**config.mk**
```make
export PLATFORM = ihp-sg13g2
export DESIGN_NAME = bit_serial_lif_accumulator
export DESIGN_NICKNAME = d
export VERILOG_FILES = /design/src/rtl/snn_lif_pkg.sv /design/src/rtl/lif_state_update.sv /design/src/rtl/bit_serial_lif_accumulator.sv
export SDC_FILE = /design/constraint.sdc
export NUM_CORES = 1
export LEC_CHECK = 0
export BUFFER_PORTS_ARGS = -buffer_cell sg13g2_buf_2
export CORE_MARGIN = 20
export CORE_UTILIZATION = 57
export DETAILED_ROUTE_END_ITERATION = 10
export HOLD_SLACK_MARGIN = 0.1
export PLACE_DENSITY = 0.77
export SLEW_MARGIN = 0
export SYNTH_ARGS = -nofsm -noshare
export SYNTH_HDL_FRONTEND = slang
export SYNTH_SLANG_ARGS = --single-unit
```
**constraint.sdc**
```tcl
create_clock -name clk -period 8.3 [get_ports clk]
set_input_delay 2.075 -clock clk [delete_from_list [all_inputs] [get_ports clk]]
set_output_delay 2.075 -clock clk [all_outputs]
set_load 0.02 [all_outputs]
```
**src/rtl/snn_lif_pkg.sv**
```systemverilog
// snn_lif_pkg: shared FSM states, Q8.8 constants and state-word field offsets for the LIF accumulator
package snn_lif_pkg;
  typedef enum logic [2:0] {IDLE, ACCUM, READ, CALC, WRITE} lif_state_t;
  localparam logic [15:0] V_REST = 16'h2000;
  localparam logic [15:0] Q_MAX = 16'h7FFF;
  localparam logic [15:0] Q_MIN = 16'h8000;
  localparam int V_LSB = 0;
  localparam int META_LSB = 16;
endpackage

```
**src/rtl/lif_state_update.sv**
```systemverilog
// lif_state_update: combinational leak/add/saturate/threshold of one neuron state word (refractory via LIF_REFRACTORY_EN)
module lif_state_update import snn_lif_pkg::*; #(
  parameter int ACC_WIDTH = 20,
  parameter int LEAK_SHIFT = 4,
  parameter int ACC_SHIFT = 0,
  parameter logic [15:0] THRESHOLD = 16'h4000,
  parameter logic [15:0] V_RESET = V_REST
) (
  input  logic [17:0]                 rdata,
  input  logic signed [ACC_WIDTH-1:0] acc,
  output logic [17:0]                 wdata,
  output logic                        spike
);
  logic signed [15:0] v;
  logic [1:0] meta;
  logic signed [23:0] v24, a24, vn;
  logic [15:0] vs;
  logic fire;
  always_comb begin
    v = rdata[V_LSB +: 16];
    meta = rdata[META_LSB +: 2];
    v24 = {{8{v[15]}}, v};
    a24 = {{(24-ACC_WIDTH){acc[ACC_WIDTH-1]}}, acc};
    vn = v24 - (v24 >>> LEAK_SHIFT) + (a24 >>> ACC_SHIFT);
    vs = vn > 24'sh007FFF ? Q_MAX : vn < 24'shFF8000 ? Q_MIN : vn[15:0];
    fire = $signed(vs) >= $signed(THRESHOLD);
    wdata = {meta, fire ? V_RESET : vs};
    spike = fire;
`ifdef LIF_REFRACTORY_EN
    if (meta != 2'b00) begin
      wdata = {meta - 2'b01, v};
      spike = 1'b0;
    end else if (fire)
      wdata[META_LSB +: 2] = 2'b11;
`endif
  end
endmodule

```
**src/rtl/bit_serial_lif_accumulator.sv**
```systemverilog
// bit_serial_lif_accumulator: gated bit-serial weight accumulation plus one LIF read-modify-write per group
// Optional refractory countdown in the meta field is enabled by defining LIF_REFRACTORY_EN.
module bit_serial_lif_accumulator import snn_lif_pkg::*; #(
  parameter int NUM_STREAMS = 9,
  parameter int WEIGHT_WIDTH = 8,
  parameter int ACC_WIDTH = 20,
  parameter int STATE_ADDR_WIDTH = 11,
  parameter int LEAK_SHIFT = 4,
  parameter int ACC_SHIFT = 0,
  parameter logic [15:0] THRESHOLD = 16'h4000,
  parameter logic [15:0] V_RESET = V_REST
) (
  input  logic                        clk,
  input  logic                        rst,
  input  logic                        start,
  input  logic [STATE_ADDR_WIDTH-1:0] neuron_addr,
  input  logic [NUM_STREAMS-1:0]      spike_mask,
  input  logic                        stream_valid,
  input  logic [NUM_STREAMS-1:0]      bit_streams,
  input  logic                        last_weight,
  output logic                        busy,
  output logic                        a_we,
  output logic [STATE_ADDR_WIDTH-1:0] a_addr,
  output logic [17:0]                 a_wdata,
  input  logic [17:0]                 a_rdata,
  output logic                        spike_valid,
  output logic                        spike,
  output logic [STATE_ADDR_WIDTH-1:0] spike_addr,
  output logic                        frame_err
);
  localparam int CW = $clog2(WEIGHT_WIDTH);
  localparam int PW = $clog2(NUM_STREAMS + 1);
  localparam logic [CW-1:0] MSB = CW'(WEIGHT_WIDTH - 1);
  lif_state_t state, next;
  logic [STATE_ADDR_WIDTH-1:0] addr;
  logic signed [ACC_WIDTH-1:0] acc, acc_next, mag, term;
  logic [CW-1:0] bit_cnt, cnt_next;
  logic [PW-1:0] pop;
  logic [NUM_STREAMS-1:0] gated;
  logic [17:0] wdata_r, upd_wdata;
  logic spike_r, upd_spike;
  always_comb begin
    gated = bit_streams & spike_mask;
    pop = '0;
    for (int i = 0; i < NUM_STREAMS; i++) pop = pop + PW'(gated[i]);
  end
  // the weight MSB carries negative significance in two's complement
  assign mag = ACC_WIDTH'(pop) << bit_cnt;
  assign term = bit_cnt == MSB ? -mag : mag;
  assign acc_next = stream_valid ? acc + term : acc;
  assign cnt_next = !stream_valid ? bit_cnt : bit_cnt == MSB ? '0 : bit_cnt + 1'b1;
  always_comb begin
    next = state;
    case (state)
      IDLE:    next = start ? ACCUM : IDLE;
      ACCUM:   next = last_weight ? READ : ACCUM;
      READ:    next = CALC;
      CALC:    next = WRITE;
      default: next = IDLE;
    endcase
  end
  always_ff @(posedge clk) state <= rst ? IDLE : next;
  always_ff @(posedge clk) begin
    if (rst) begin
      addr <= '0;
      acc <= '0;
      bit_cnt <= '0;
      frame_err <= 1'b0;
      wdata_r <= '0;
      spike_r <= 1'b0;
    end else begin
      frame_err <= state == ACCUM && last_weight && cnt_next != '0;
      if (state == IDLE && start) begin
        addr <= neuron_addr;
        acc <= '0;
        bit_cnt <= '0;
      end
      if (state == ACCUM) begin
        acc <= acc_next;
        bit_cnt <= cnt_next;
      end
      if (state == CALC) begin
        wdata_r <= upd_wdata;
        spike_r <= upd_spike;
      end
    end
  end
  lif_state_update #(
    .ACC_WIDTH(ACC_WIDTH), .LEAK_SHIFT(LEAK_SHIFT), .ACC_SHIFT(ACC_SHIFT),
    .THRESHOLD(THRESHOLD), .V_RESET(V_RESET)
  ) u_update (
    .rdata(a_rdata), .acc(acc), .wdata(upd_wdata), .spike(upd_spike)
  );
  assign busy = state inside {ACCUM, READ, CALC};
  assign a_we = state == WRITE;
  assign a_addr = addr;
  assign a_wdata = wdata_r;
  assign spike_valid = a_we;
  assign spike = a_we & spike_r;
  assign spike_addr = addr;
endmodule

```
==> results of run 1 <==
## synthesized netlist by cell type
cell	instances	area, sq um
a221oi_1	22	319
nand4_1	14	152
nand2b_1	16	145
nor3_1	31	281
nor3_2	2	32.7
and3_1	9	114
a21o_1	26	330
buf_1	80	581
tiehi	1	7.26
nor2_2	1	10.9
nand3b_1	7	88.9
or3_1	5	63.5
buf_2	7	63.5
buf_8	2	47.2
buf_4	2	29.0
nor4_1	9	98.0
or4_1	1	14.5
and4_1	11	160
a21o_2	1	14.5
o21ai_1	78	708
mux2_1	15	272
nand2_2	1	10.9
xor2_1	8	116
nand3_1	24	218
nor2_1	94	682
nand2b_2	1	14.5
a21oi_1	76	689
nor2b_1	18	163
dfrbpq_1	57	2790
inv_1	35	191
xnor2_1	65	943
nand2_1	123	893
a22oi_1	32	347
and2_1	28	254
or2_1	14	127
nor4_2	3	65.3
## power breakdown
part | total [W] | internal, W | switching (W)
registers | 0.000389 | 0.000384 | 0.00000547
logic | 0.000204 | 0.0000785 | 0.000125
clock network | 0.000401 | 0.000290 | 0.000110
## final cells by class
cell class	instances	area, sq um	share of cell area
timing repair buffer	138	1180	0.0927
tie	57	414	0.0326
inverter	35	191	0.0150
sequential	57	2790	0.220
multi-input combinational	735	7330	0.578
clock inverter	7	38.1	0.00300
clock buffer	17	749	0.0591
## cell usage in the layout, fill, tap and decap left out, types with 18 or more instances in the layout
cell and n:
nand2_1 123, a22oi_1 32, and2_1 28, tiehi 57, nor2b_1 18, xnor2_1 65
inv_1 42, buf_1 42, o21ai_1 78, nor2_1 94, a21oi_1 76, buf_2 96
a21o_1 26, dfrbpq_1 57, a221oi_1 22, nor3_1 31, nand3_1 24
## layer usage
layer / track usage / vias up
Metal5: 0 / -
Metal2: 0.253 / 2847
Metal1: - / 3376
Metal4: 0.000997 / 0
Metal3: 0.152 / 151
## critical path, cell delays in order
cell and delay [ns]:
buf_2 0.06, nand2_2 0.07, xnor2_1 0.21, xor2_1 0.23
a221oi_1 0.26, nand3_1 0.22, xnor2_1 0.24, mux2_1 0.24
buf_1 0.15, and3_1 0.11, a21o_2 0.13, o21ai_1 0.18
a221oi_1 0.14, nor3_2 0.22, a221oi_1 0.15, nor3_2 0.18
buf_1 0.17, mux2_1 0.19, a21o_1 0.12, a21o_1 0.11
## sequential cells by signal, summed over array words and instances (netlist names)
register,count
state,3
bit_cnt,3
frame_err,1
spike_r,1
a_wdata,18
a_addr,11
acc,20
## worst min-delay path by stage
| stage | to | start | slack [ns] |
|---|---|---|---|
| after floorplan | acc[6] | acc[6] | 0.29 |
| after global placement | a_wdata[5] | a_wdata[5] | 0.27 |
| after detailed placement | a_wdata[10] | a_wdata[10] | 0.28 |
| after CTS | a_wdata[10] | a_wdata[10] | 0.28 |
| after global routing | a_wdata[10] | a_wdata[10] | 0.29 |
| final | a_wdata[10] | a_wdata[10] | 0.28 |
## metrics by stage
stage,hold WS [ns],utilization
6_report,0.279,0.672
5_1_grt,0.294,0.672
4_1_cts,0.284,0.672
3_5_place_dp,0.277,0.631
3_3_place_gp,0.272,0.631
2_1_floorplan,0.289,-
## kinds of logic after synthesis
logic type / Yosys count / share of synthesized area
and+or+nand+nor: 412 / 0.325
xor gates and xnor gates: 73 / 0.0960
buffers and inverters: 126 / 0.0825
muxes: 15 / 0.0247
AOI/OAI and AO/OA: 235 / 0.218
other: 1 / 0.000657
DFF: 57 / 0.253
==> metrics.md, run 1 <==
| Metric | Value |
|---|---|
| Max Freq | 0.190 GHz |
| Syn-to-layout area delta | 14.9% |
| Yosys warns | 1 |
| Post-CTS Setup Bufs | 0 |
| Status | finished, violations left |
| Clock skew | around 0.014 ns |
| Dpl ws | ~2.8 ns |
| Metal3 wire length | 9960 microns |
| Clk pin slew, worst setup/hold paths | ~0.030 ns |
| Endpoints failing setup | 0 |
| GR Overflow Total | 0 |
| Fin area | 12700 sq um |
| Power, Total | 0.000994 W |
| RePlAce Congestion | ~0.50 |
| RSZ-0062 raised after global routing | no |
| Post-Synthesis Cells | 919 |
| H-Tree Depth | 4 |
| Clock Latency Late Sink | 0.29 ns |
| Routed Antenna Nets | 0 |
| R2R depth | 18 |
| Initial DRC count | 398 |
| Max-fanout violation count | 1 |
| Die area | 32100 sq um |
| 1st-pass router iterations | 4 |
| Worst slew margin | 0.787 |
| Seq cells post-synth | between 50 and 60 |
| Initial core utilization | 0.585 |
| End of the critical path | acc[13] |
| Reg2reg setup slack | 4.75 ns |
| PD cells | roughly 78 nW/um^2 |
| IO Count | 97 |
| Gr usage total | 0.0985 |
| Final WL | approximately 23000 microns |
| CP startpoint kind | input port |
| Fin nets | 1093 |
| Failing checks | max-fanout violations |
| WS Path Type | input port to register |
| CTS Buf Count | 17 |
| Worst Setup SP | spike_mask[0] |
| Top sig layer | Metal4 |
| DR DRC count | 0 |
| Worst EP required | 8.47 ns |
| Worst-Margin Slew | roughly 0.54 ns |
| Yosys cell types | 36 |
| Via density | ~6.1 |
| Wl on Metal2 | between 10000 and 15000 microns |
| Max Cap Viol | 0 |
| Core area | ~19000 sq um |
| Post-route insts no fill | 1046 |
| Number of global-route vias before repair | 6122 |
| Tmin final | 5.27 ns |
| Hold Path Cell Cnt | 2 |
| Total number of vias | 6374 |
| Clock sink count | 57 |
| Initial antenna violation count | 0 |
| Fin crit share | 0.635 |
| Mapped cell area | 11000 sq um |
| Placed cell areas | 11900 sq um |
| Static leakage | 444 nW |
| Worst R2R Start | acc[1] |
| Hold buffers post-CTS | 0 |
| Diode count | 0 |
| Hold Crit Class | register to register |
| FP Rows | 36 |
| Filler instances | 1034 |
| Ratio of cells with drive above 1 in the final layout | 0.117 |
| CP endpoint kind | register |
| Post-route setup slack | about 3 ns |
| DR WL/cell | 22.2 microns |
| N_taps | 0 |
| Hold Vio Cnt, Final | 0 |
| Pin count of the biggest net entering global routing | 17 |
| PortBufs | 96 |
| Crit Reg-Reg Endpoint | a_wdata[3] |
| First-pass GRT wire length | 37000 microns |
| Post-cts sizing count | 0 |
| DP HPWL | 18800 microns |
| CP Data Arrival Time | 5.44 ns |
| Chip Height | 179 microns |
| Final Max Slew Viols | 0 |
| Synth Area per Inst | roughly 12 sq um |
| Worst vdd rail ir drop | 2280 uV |
| Die X | about 180 microns |
| Sequential fraction of the synthesis area | 0.253 |
| Root Buffer | buf_8 |
| CP Max Fanout | 8 |
| Final setup TNS | 0 ns |
| CTS tree | done |
| Longest Clk Path Bufs | 2 |
| Metal4 Routed Length | 839 microns |
| Dpl cells | about 1000 |
(Power assumes the default switching activity.)
==> inputs of run 2 (changes only) <==
--- a/config.mk
+++ b/config.mk
@@ -7,10 +7,10 @@
 export LEC_CHECK = 0
 export BUFFER_PORTS_ARGS = -buffer_cell sg13g2_buf_2
 export CORE_MARGIN = 20
-export CORE_UTILIZATION = 57
+export CORE_UTILIZATION = 55
 export DETAILED_ROUTE_END_ITERATION = 10
 export HOLD_SLACK_MARGIN = 0.1
-export PLACE_DENSITY = 0.77
+export PLACE_DENSITY = 0.78
 export SLEW_MARGIN = 0
 export SYNTH_ARGS = -nofsm -noshare
 export SYNTH_HDL_FRONTEND = slang
==> constraint.sdc (replaced) <==
create_clock -name clk -period 4.25 [get_ports clk]
set_input_delay 1.0625 -clock clk [delete_from_list [all_inputs] [get_ports clk]]
set_output_delay 1.0625 -clock clk [all_outputs]
set_load 0.02 [all_outputs]
==> run 2 against run 1 <==
  * Via count rose by 1.2%
  * The run still ends with max-fanout violations unresolved
  * Utilization fell by 0.72 points
  * Total power rose by 97%
  * Routed wire length rose by 2.9%
  * Sequential share of layout area fell by 0.14 points
  * Worst setup slack got worse by 2.7 ns
  * Critical path depth fell by 1
  * Clock-buffer cell count did not move
==> metrics.md, run 2 (synthesis gave the netlist of run 1 again) <==
| Metric | Value |
|---|---|
| Fin crit share | 0.932 |
| Tmin final | approximately 4 ns |
| Metal4 Routed Length | 1410 microns |
| Syn-to-layout area delta | 15.7% |
| Clock sink count | 57 |
| Max-fanout violation count | 1 |
| RePlAce Congestion | 0.519 |
| Final WL | 23900 microns |
| Area of the multi-input gates | approximately 7300 sq um |
| Worst path top cell family by delay | simple AND/OR/NAND/NOR gates |
| Gr usage total | 0.0967 |
| Endpoints failing setup | 0 |
| FP Rows | 36 |
| Initial DRC count | 338 |
| Die X | 182 microns |
| DR DRC count | 0 |
| Worst path slowest cell | a221oi_1 |
| CP peak stage delay | 0.25 ns |
| CP startpoint kind | input port |
| IO Count | 97 |
| CTS tree | done |
| Total number of vias | 6449 |
| CP endpoint kind | register |
| PD cells | 153 nW/um^2 |
| CP Data Arrival Time | 4.12 ns |
| Max Cap Viol | 0 |
| Register area | 2790 sq um |
| Hold Crit Class | register to register |
| Initial antenna violation count | 0 |
| Hold Vio Cnt, Final | 0 |
| R2R depth | 18 |
| Crit Reg-Reg Endpoint | a_wdata[4] |
| Worst EP required | 4.41 ns |
| Longest Clk Path Bufs | 2 |
| Clk pin slew, worst setup/hold paths | 0.03 ns |
| Pin count of the biggest net entering global routing | 17 |
| WS Path Type | input port to register |
| Static leakage | between 400 and 500 nW |
| DR WL/cell | roughly 23 microns |
| First-pass GRT wire length | 38100 microns |
| Max Freq | approximately 0.25 GHz |
| Diode count | 0 |
| Final Max Slew Viols | 0 |
| Fin nets | 1104 |
| Number of global-route vias before repair | between 6000 and 7000 |
| CP Max Fanout | 5 |
| Routed Antenna Nets | 0 |
| Worst Setup SP | spike_mask[0] |
| Top Usage Layer GRT | Metal2 |
| 1st-pass router iterations | 5 |
| Failing checks | max-fanout violations |
| Critical path cell sequence | buf_2, nand2_2, xnor2_1, xnor2_1, a221oi_1, nand3_1, and4_1, nor4_2, a221oi_1, nor4_2, o21ai_1, a221oi_1, nor3_2, buf_1, a221oi_1, o21ai_1, nor4_1, or3_1, nand4_1 |
| Worst R2R Start | acc[1] |
| H-Tree Depth | 4 |
| Buffers & Inverters on Critical Path | 2 |
| Reg2reg setup slack | 1.21 ns |
| End of the critical path | acc[19] |
| Metal3 Track Usage GR | 0.148 |
| Stages on worst setup path | 19 |
| Largest reg by FF count | acc |
| Core area | 19200 sq um |
| Commonest cells after routing, fill and taps aside | nand2_1 (123), buf_2 (97), nor2_1 (94) |
| Metal3 wire length | 10300 microns |
| Final setup TNS | 0 ns |
| Clock Latency Late Sink | 0.30 ns |
| DP HPWL | between 15000 and 20000 microns |
| GR Overflow Total | 0 |
| Clock skew | 0.00948 ns |
| PortBufs | 96 |
| Die area | 33000 sq um |
| N_taps | 0 |
| Power, Total | 0.00196 W |
| Worst slew margin | 0.784 |
| Initial core utilization | 0.575 |
| Worst-Margin Slew | 0.542 ns |
| Filler instances | 1031 |
| Most used cell, CP | a221oi_1 |
| Status | finished, violations left |
| Root Buffer | buf_8 |
| CTS Buf Count | 17 |
| Chip Height | 182 microns |
| Number of flip-flops in the largest register | 20 |
| Ratio of cells with drive above 1 in the final layout | 0.116 |
| RSZ-0062 raised after global routing | no |
| Worst vdd rail ir drop | about 2300 uV |
| Commonest non-fill, non-tap cell in the layout | nand2_1 |
| GR Layer Usage Metal4 | 0.00487 |
| Routing usage on Metal2 | 0.246 |
| Wl on Metal2 | 12100 microns |
| Via density | 6.10 |
-- run 2: cell count changes in the layout (fill, tap and decap cells not counted), sizes merged --
cell / before / now
buf: 155 / 166
-- run 2: power breakdown --
part	switching (W)	internal, W
logic	0.000248	0.000159
registers	0.0000106	0.000749
clock network	0.000221	0.000567
-- run 2: cell type report --
type	count	area share
multi-input combinational	735	0.574
sequential	57	0.219
timing repair buffer	149	0.0985
clock buffer	17	0.0587
tie	57	0.0324
inverter	35	0.0149
clock inverter	7	0.00298
-- run 2: routing by layer --
layer	share of wire	vias up
Metal5	0.0017	-
Metal4	0.059	6
Metal3	0.43	220
Metal2	0.51	2825
Metal1	-	3398
-- run 2: how the worst min path moves through the flow --
stage                       endpoint  startpoint  slack, ns  depth (start not counted)
after floorplan               acc[6]      acc[6]       0.29                          2
after global placement    a_wdata[7]  a_wdata[7]       0.27                          2
after detailed placement  a_wdata[3]  a_wdata[3]       0.27                          2
after CTS                 a_wdata[3]  a_wdata[3]       0.28                          2
after global routing      a_wdata[3]  a_wdata[3]       0.30                          2
final                     a_wdata[7]  a_wdata[7]       0.28                          2
-- run 2: what timing repair did --
item | CTS | global route
setup endpoints to repair | 0 | 7
setup buffers | 0 | 2
hold buffers | 0 | 0
resized for setup | 0 | 0
-- run 2: stage by stage --
step / utilization / cells / worst slack, ns / area [sq um] / hold WS [ns]
6_report: 0.665 / 1057 / 0.290 / 12800 / 0.280
5_1_grt: 0.665 / 1057 / 0.000897 / 12800 / 0.297
2_1_floorplan: - / 975 / 0.314 / 11400 / 0.289
3_5_place_dp: 0.623 / 1031 / -0.0565 / 12000 / 0.275
4_1_cts: 0.664 / 1055 / 0.249 / 12800 / 0.282
3_3_place_gp: 0.623 / 1031 / 0.0766 / 12000 / 0.271
-- run 2: tightest hold or removal path, stage by stage, from the launching register on --
cell	delay, ns
dfrbpq_1	0.17
nand2_1	0.04
o21ai_1	0.04
==> inputs of run 3 (changes only) <==
--- a/config.mk
+++ b/config.mk
@@ -6,6 +6,7 @@
 export NUM_CORES = 1
 export LEC_CHECK = 0
 export BUFFER_PORTS_ARGS = -buffer_cell sg13g2_buf_2
+export CORE_ASPECT_RATIO = 1.2
 export CORE_MARGIN = 20
 export CORE_UTILIZATION = 55
 export DETAILED_ROUTE_END_ITERATION = 10
==> run 3 against run 2 <==
  * Cell count is 0.28% higher
  * Routed wire length is 2.9% lower
  * The run still ends with max-fanout violations unresolved
  * Clock power is 1% lower
  * Total power is 0.36% lower
  * First-iteration DRC count is 21% higher
  * Largest cell class unchanged
  * Critical endpoint unchanged
  * Die area is 0.14% higher
  * Worst hold slack better by 0.0068 ns
==> metrics.md, run 3 (synthesis gave the netlist of run 1 again) <==
| Metric | Value |
|---|---|
| Status | finished, violations left |
| Failing checks | max-fanout violations |
| CTS tree | done |
| Max-fanout violation count | 1 |
| Final core occ | 0.655 |
| Die area | 33100 sq um |
| Syn-to-layout area delta | 15.9% |
| Worst-Margin Slew | around 0.61 ns |
| Die X | 169 microns |
| Endpoints failing setup | 0 |
| 1st-pass router iterations | 5 |
| Fin nets | 1107 |
| Initial core utilization | 0.566 |
| CP Max Fanout | 7 |
| Clock Latency Late Sink | a little under 0.3 ns |
| GR Overflow Total | 0 |
| First-pass GRT wire length | 36500 microns |
| Max Freq | 0.252 GHz |
| DP HPWL | 18500 microns |
| Tmin final | 3.98 ns |
| CP endpoint kind | register |
| Hold Vio Cnt, Final | 0 |
| Buffers & Inverters on Critical Path | 4 |
| N_taps | 0 |
| Fin crit share | 0.935 |
| Hold Crit Class | register to register |
| Largest reg by FF count | acc |
| Fin area | 12800 sq um |
| Pin count of the biggest net entering global routing | 17 |
| Worst path slowest cell | nand3_1 |
| Via density | slightly above 6 |
| Metal3 wire length | ~9200 microns |
| PortBufs | 96 |
| Chip Height | 195 microns |
| Crit Reg-Reg Endpoint | a_wdata[0] |
| Total number of vias | roughly 6600 |
| R2R depth | 17 |
| WS Path Type | input port to register |
| Max Cap Viol | 0 |
| Initial DRC count | approximately 410 |
| Hold WS | 0.287 ns |
| Metal4 Routed Length | 1270 microns |
| DR DRC count | 0 |
| Stages on worst setup path | 21 |
| Critical path cell sequence | buf_2, nand2_2, xnor2_1, buf_1, mux2_1, a221oi_1, nand3_1, xnor2_1, buf_2, mux2_1, a221oi_1, nor4_2, o21ai_1, a221oi_1, nor3_2, buf_1, a221oi_1, o21ai_1, nor4_1, or3_1, nand4_1 |
| Longest Clk Path Bufs | 2 |
| Most used cell, CP | a221oi_1 |
| Number of flip-flops in the largest register | 20 |
| Initial antenna violation count | 0 |
| CTS Buf Count | 17 |
| Diode count | 0 |
| RePlAce Congestion | 0.509 |
| DR WL/cell | between 20 and 25 microns |
| Number of global-route vias before repair | 6068 |
| Core area | around 20000 sq um |
| Root Buffer | buf_8 |
| H-Tree Depth | 4 |
| CP Data Arrival Time | 4.13 ns |
| FP Rows | 40 |
| Worst R2R Start | acc[1] |
| CP peak stage delay | 0.23 ns |
| Static leakage | 482 nW |
| Wl on Metal2 | ~13000 microns |
| Worst Setup SP | spike_mask[0] |
| CP startpoint kind | input port |
| PD cells | 152 nW/um^2 |
| Worst vdd rail ir drop | around 3600 uV |
| Clk pin slew, worst setup/hold paths | 0.03 ns |
| Gr usage total | 0.0934 |
| Ratio of cells with drive above 1 in the final layout | 0.117 |
| Worst path top cell family by delay | compound AO/OA/AOI/OAI gates |
| Power, Total | roughly 0.0019 W |
| Clock skew | 0.00977 ns |
| End of the critical path | acc[19] |
| Final WL | 23200 microns |
| Worst EP required | between 4 and 5 ns |
| Reg2reg setup slack | approximately 1.0 ns |
| Final Max Slew Viols | 0 |
| Clock sink count | 57 |
| Placed cell areas | between 10000 and 15000 sq um |
| Commonest cells after routing, fill and taps aside | nand2_1 (123), buf_2 (97), nor2_1 (93) |
| IO Count | 97 |
| Commonest non-fill, non-tap cell in the layout | nand2_1 |
| Routed Antenna Nets | 0 |
| Worst slew margin | 0.757 |
[run 3: what timing repair did]
action,CTS,global route
setup buffers,0,4
resized for setup,0,1
endpoints found under the setup margin,0,7
hold buffers,0,0
[run 3: worst min path at each step]
| stage | from | cells after the start | end |
|---|---|---|---|
| detailed placement | a_wdata[2] | 2 | a_wdata[2] |
| global route | a_wdata[7] | 2 | a_wdata[7] |
| finish | a_wdata[5] | 2 | a_wdata[5] |
| floorplan | acc[6] | 2 | acc[6] |
| global placement | a_wdata[0] | 2 | a_wdata[0] |
| CTS | a_wdata[7] | 2 | a_wdata[7] |
[run 3: area by class of cell]
cell class,count,area [sq um]
sequential,57,2790
timing repair buffer,152,1280
clock inverter,7,38.1
clock buffer,17,749
fill,1075,6730
inverter,35,191
tie,57,414
multi-input combinational,735,7330
[run 3: layer usage]
layer / vias to the layer above / GRT usage / share of wire
Metal2: 2964 / 0.256 / 0.55
Metal1: 3410 / - / -
Metal3: 209 / 0.132 / 0.40
Metal4: 0 / 0 / 0.055
Metal5: - / 0 / 0
[run 3: through the flow]
| step | setup slack, ns | TNS (ns) | std cells |
|---|---|---|---|
| floorplan | 0.314 | 0 | 975 |
| global placement | 0.0890 | 0 | 1032 |
| detailed placement | -0.0201 | -0.0201 | 1032 |
| CTS | 0.282 | 0 | 1056 |
| global route | -0.0127 | -0.0127 | 1060 |
| finish | 0.274 | 0 | 1060 |
[run 3: power breakdown]
part	switching (W)	internal, W
registers	0.0000108	0.000750
logic	0.000249	0.000160
clock network	0.000212	0.000567
total	0.000472	0.00148
[run 3: worst reg2reg max path, stage by stage (launching register included)]
cell      delay (ns)
dfrbpq_1        0.21
inv_1           0.16
xnor2_1         0.19
a21oi_1         0.12
o21ai_1         0.13
a21o_1          0.15
a221oi_1        0.10
o21ai_1         0.22
a21o_1          0.21
a21oi_1         0.10
a221oi_1        0.40
a22oi_1         0.17
o21ai_1         0.17
a221oi_1        0.15
or3_1           0.19
o21ai_1         0.06
nand2_1         0.21
o21ai_1         0.15
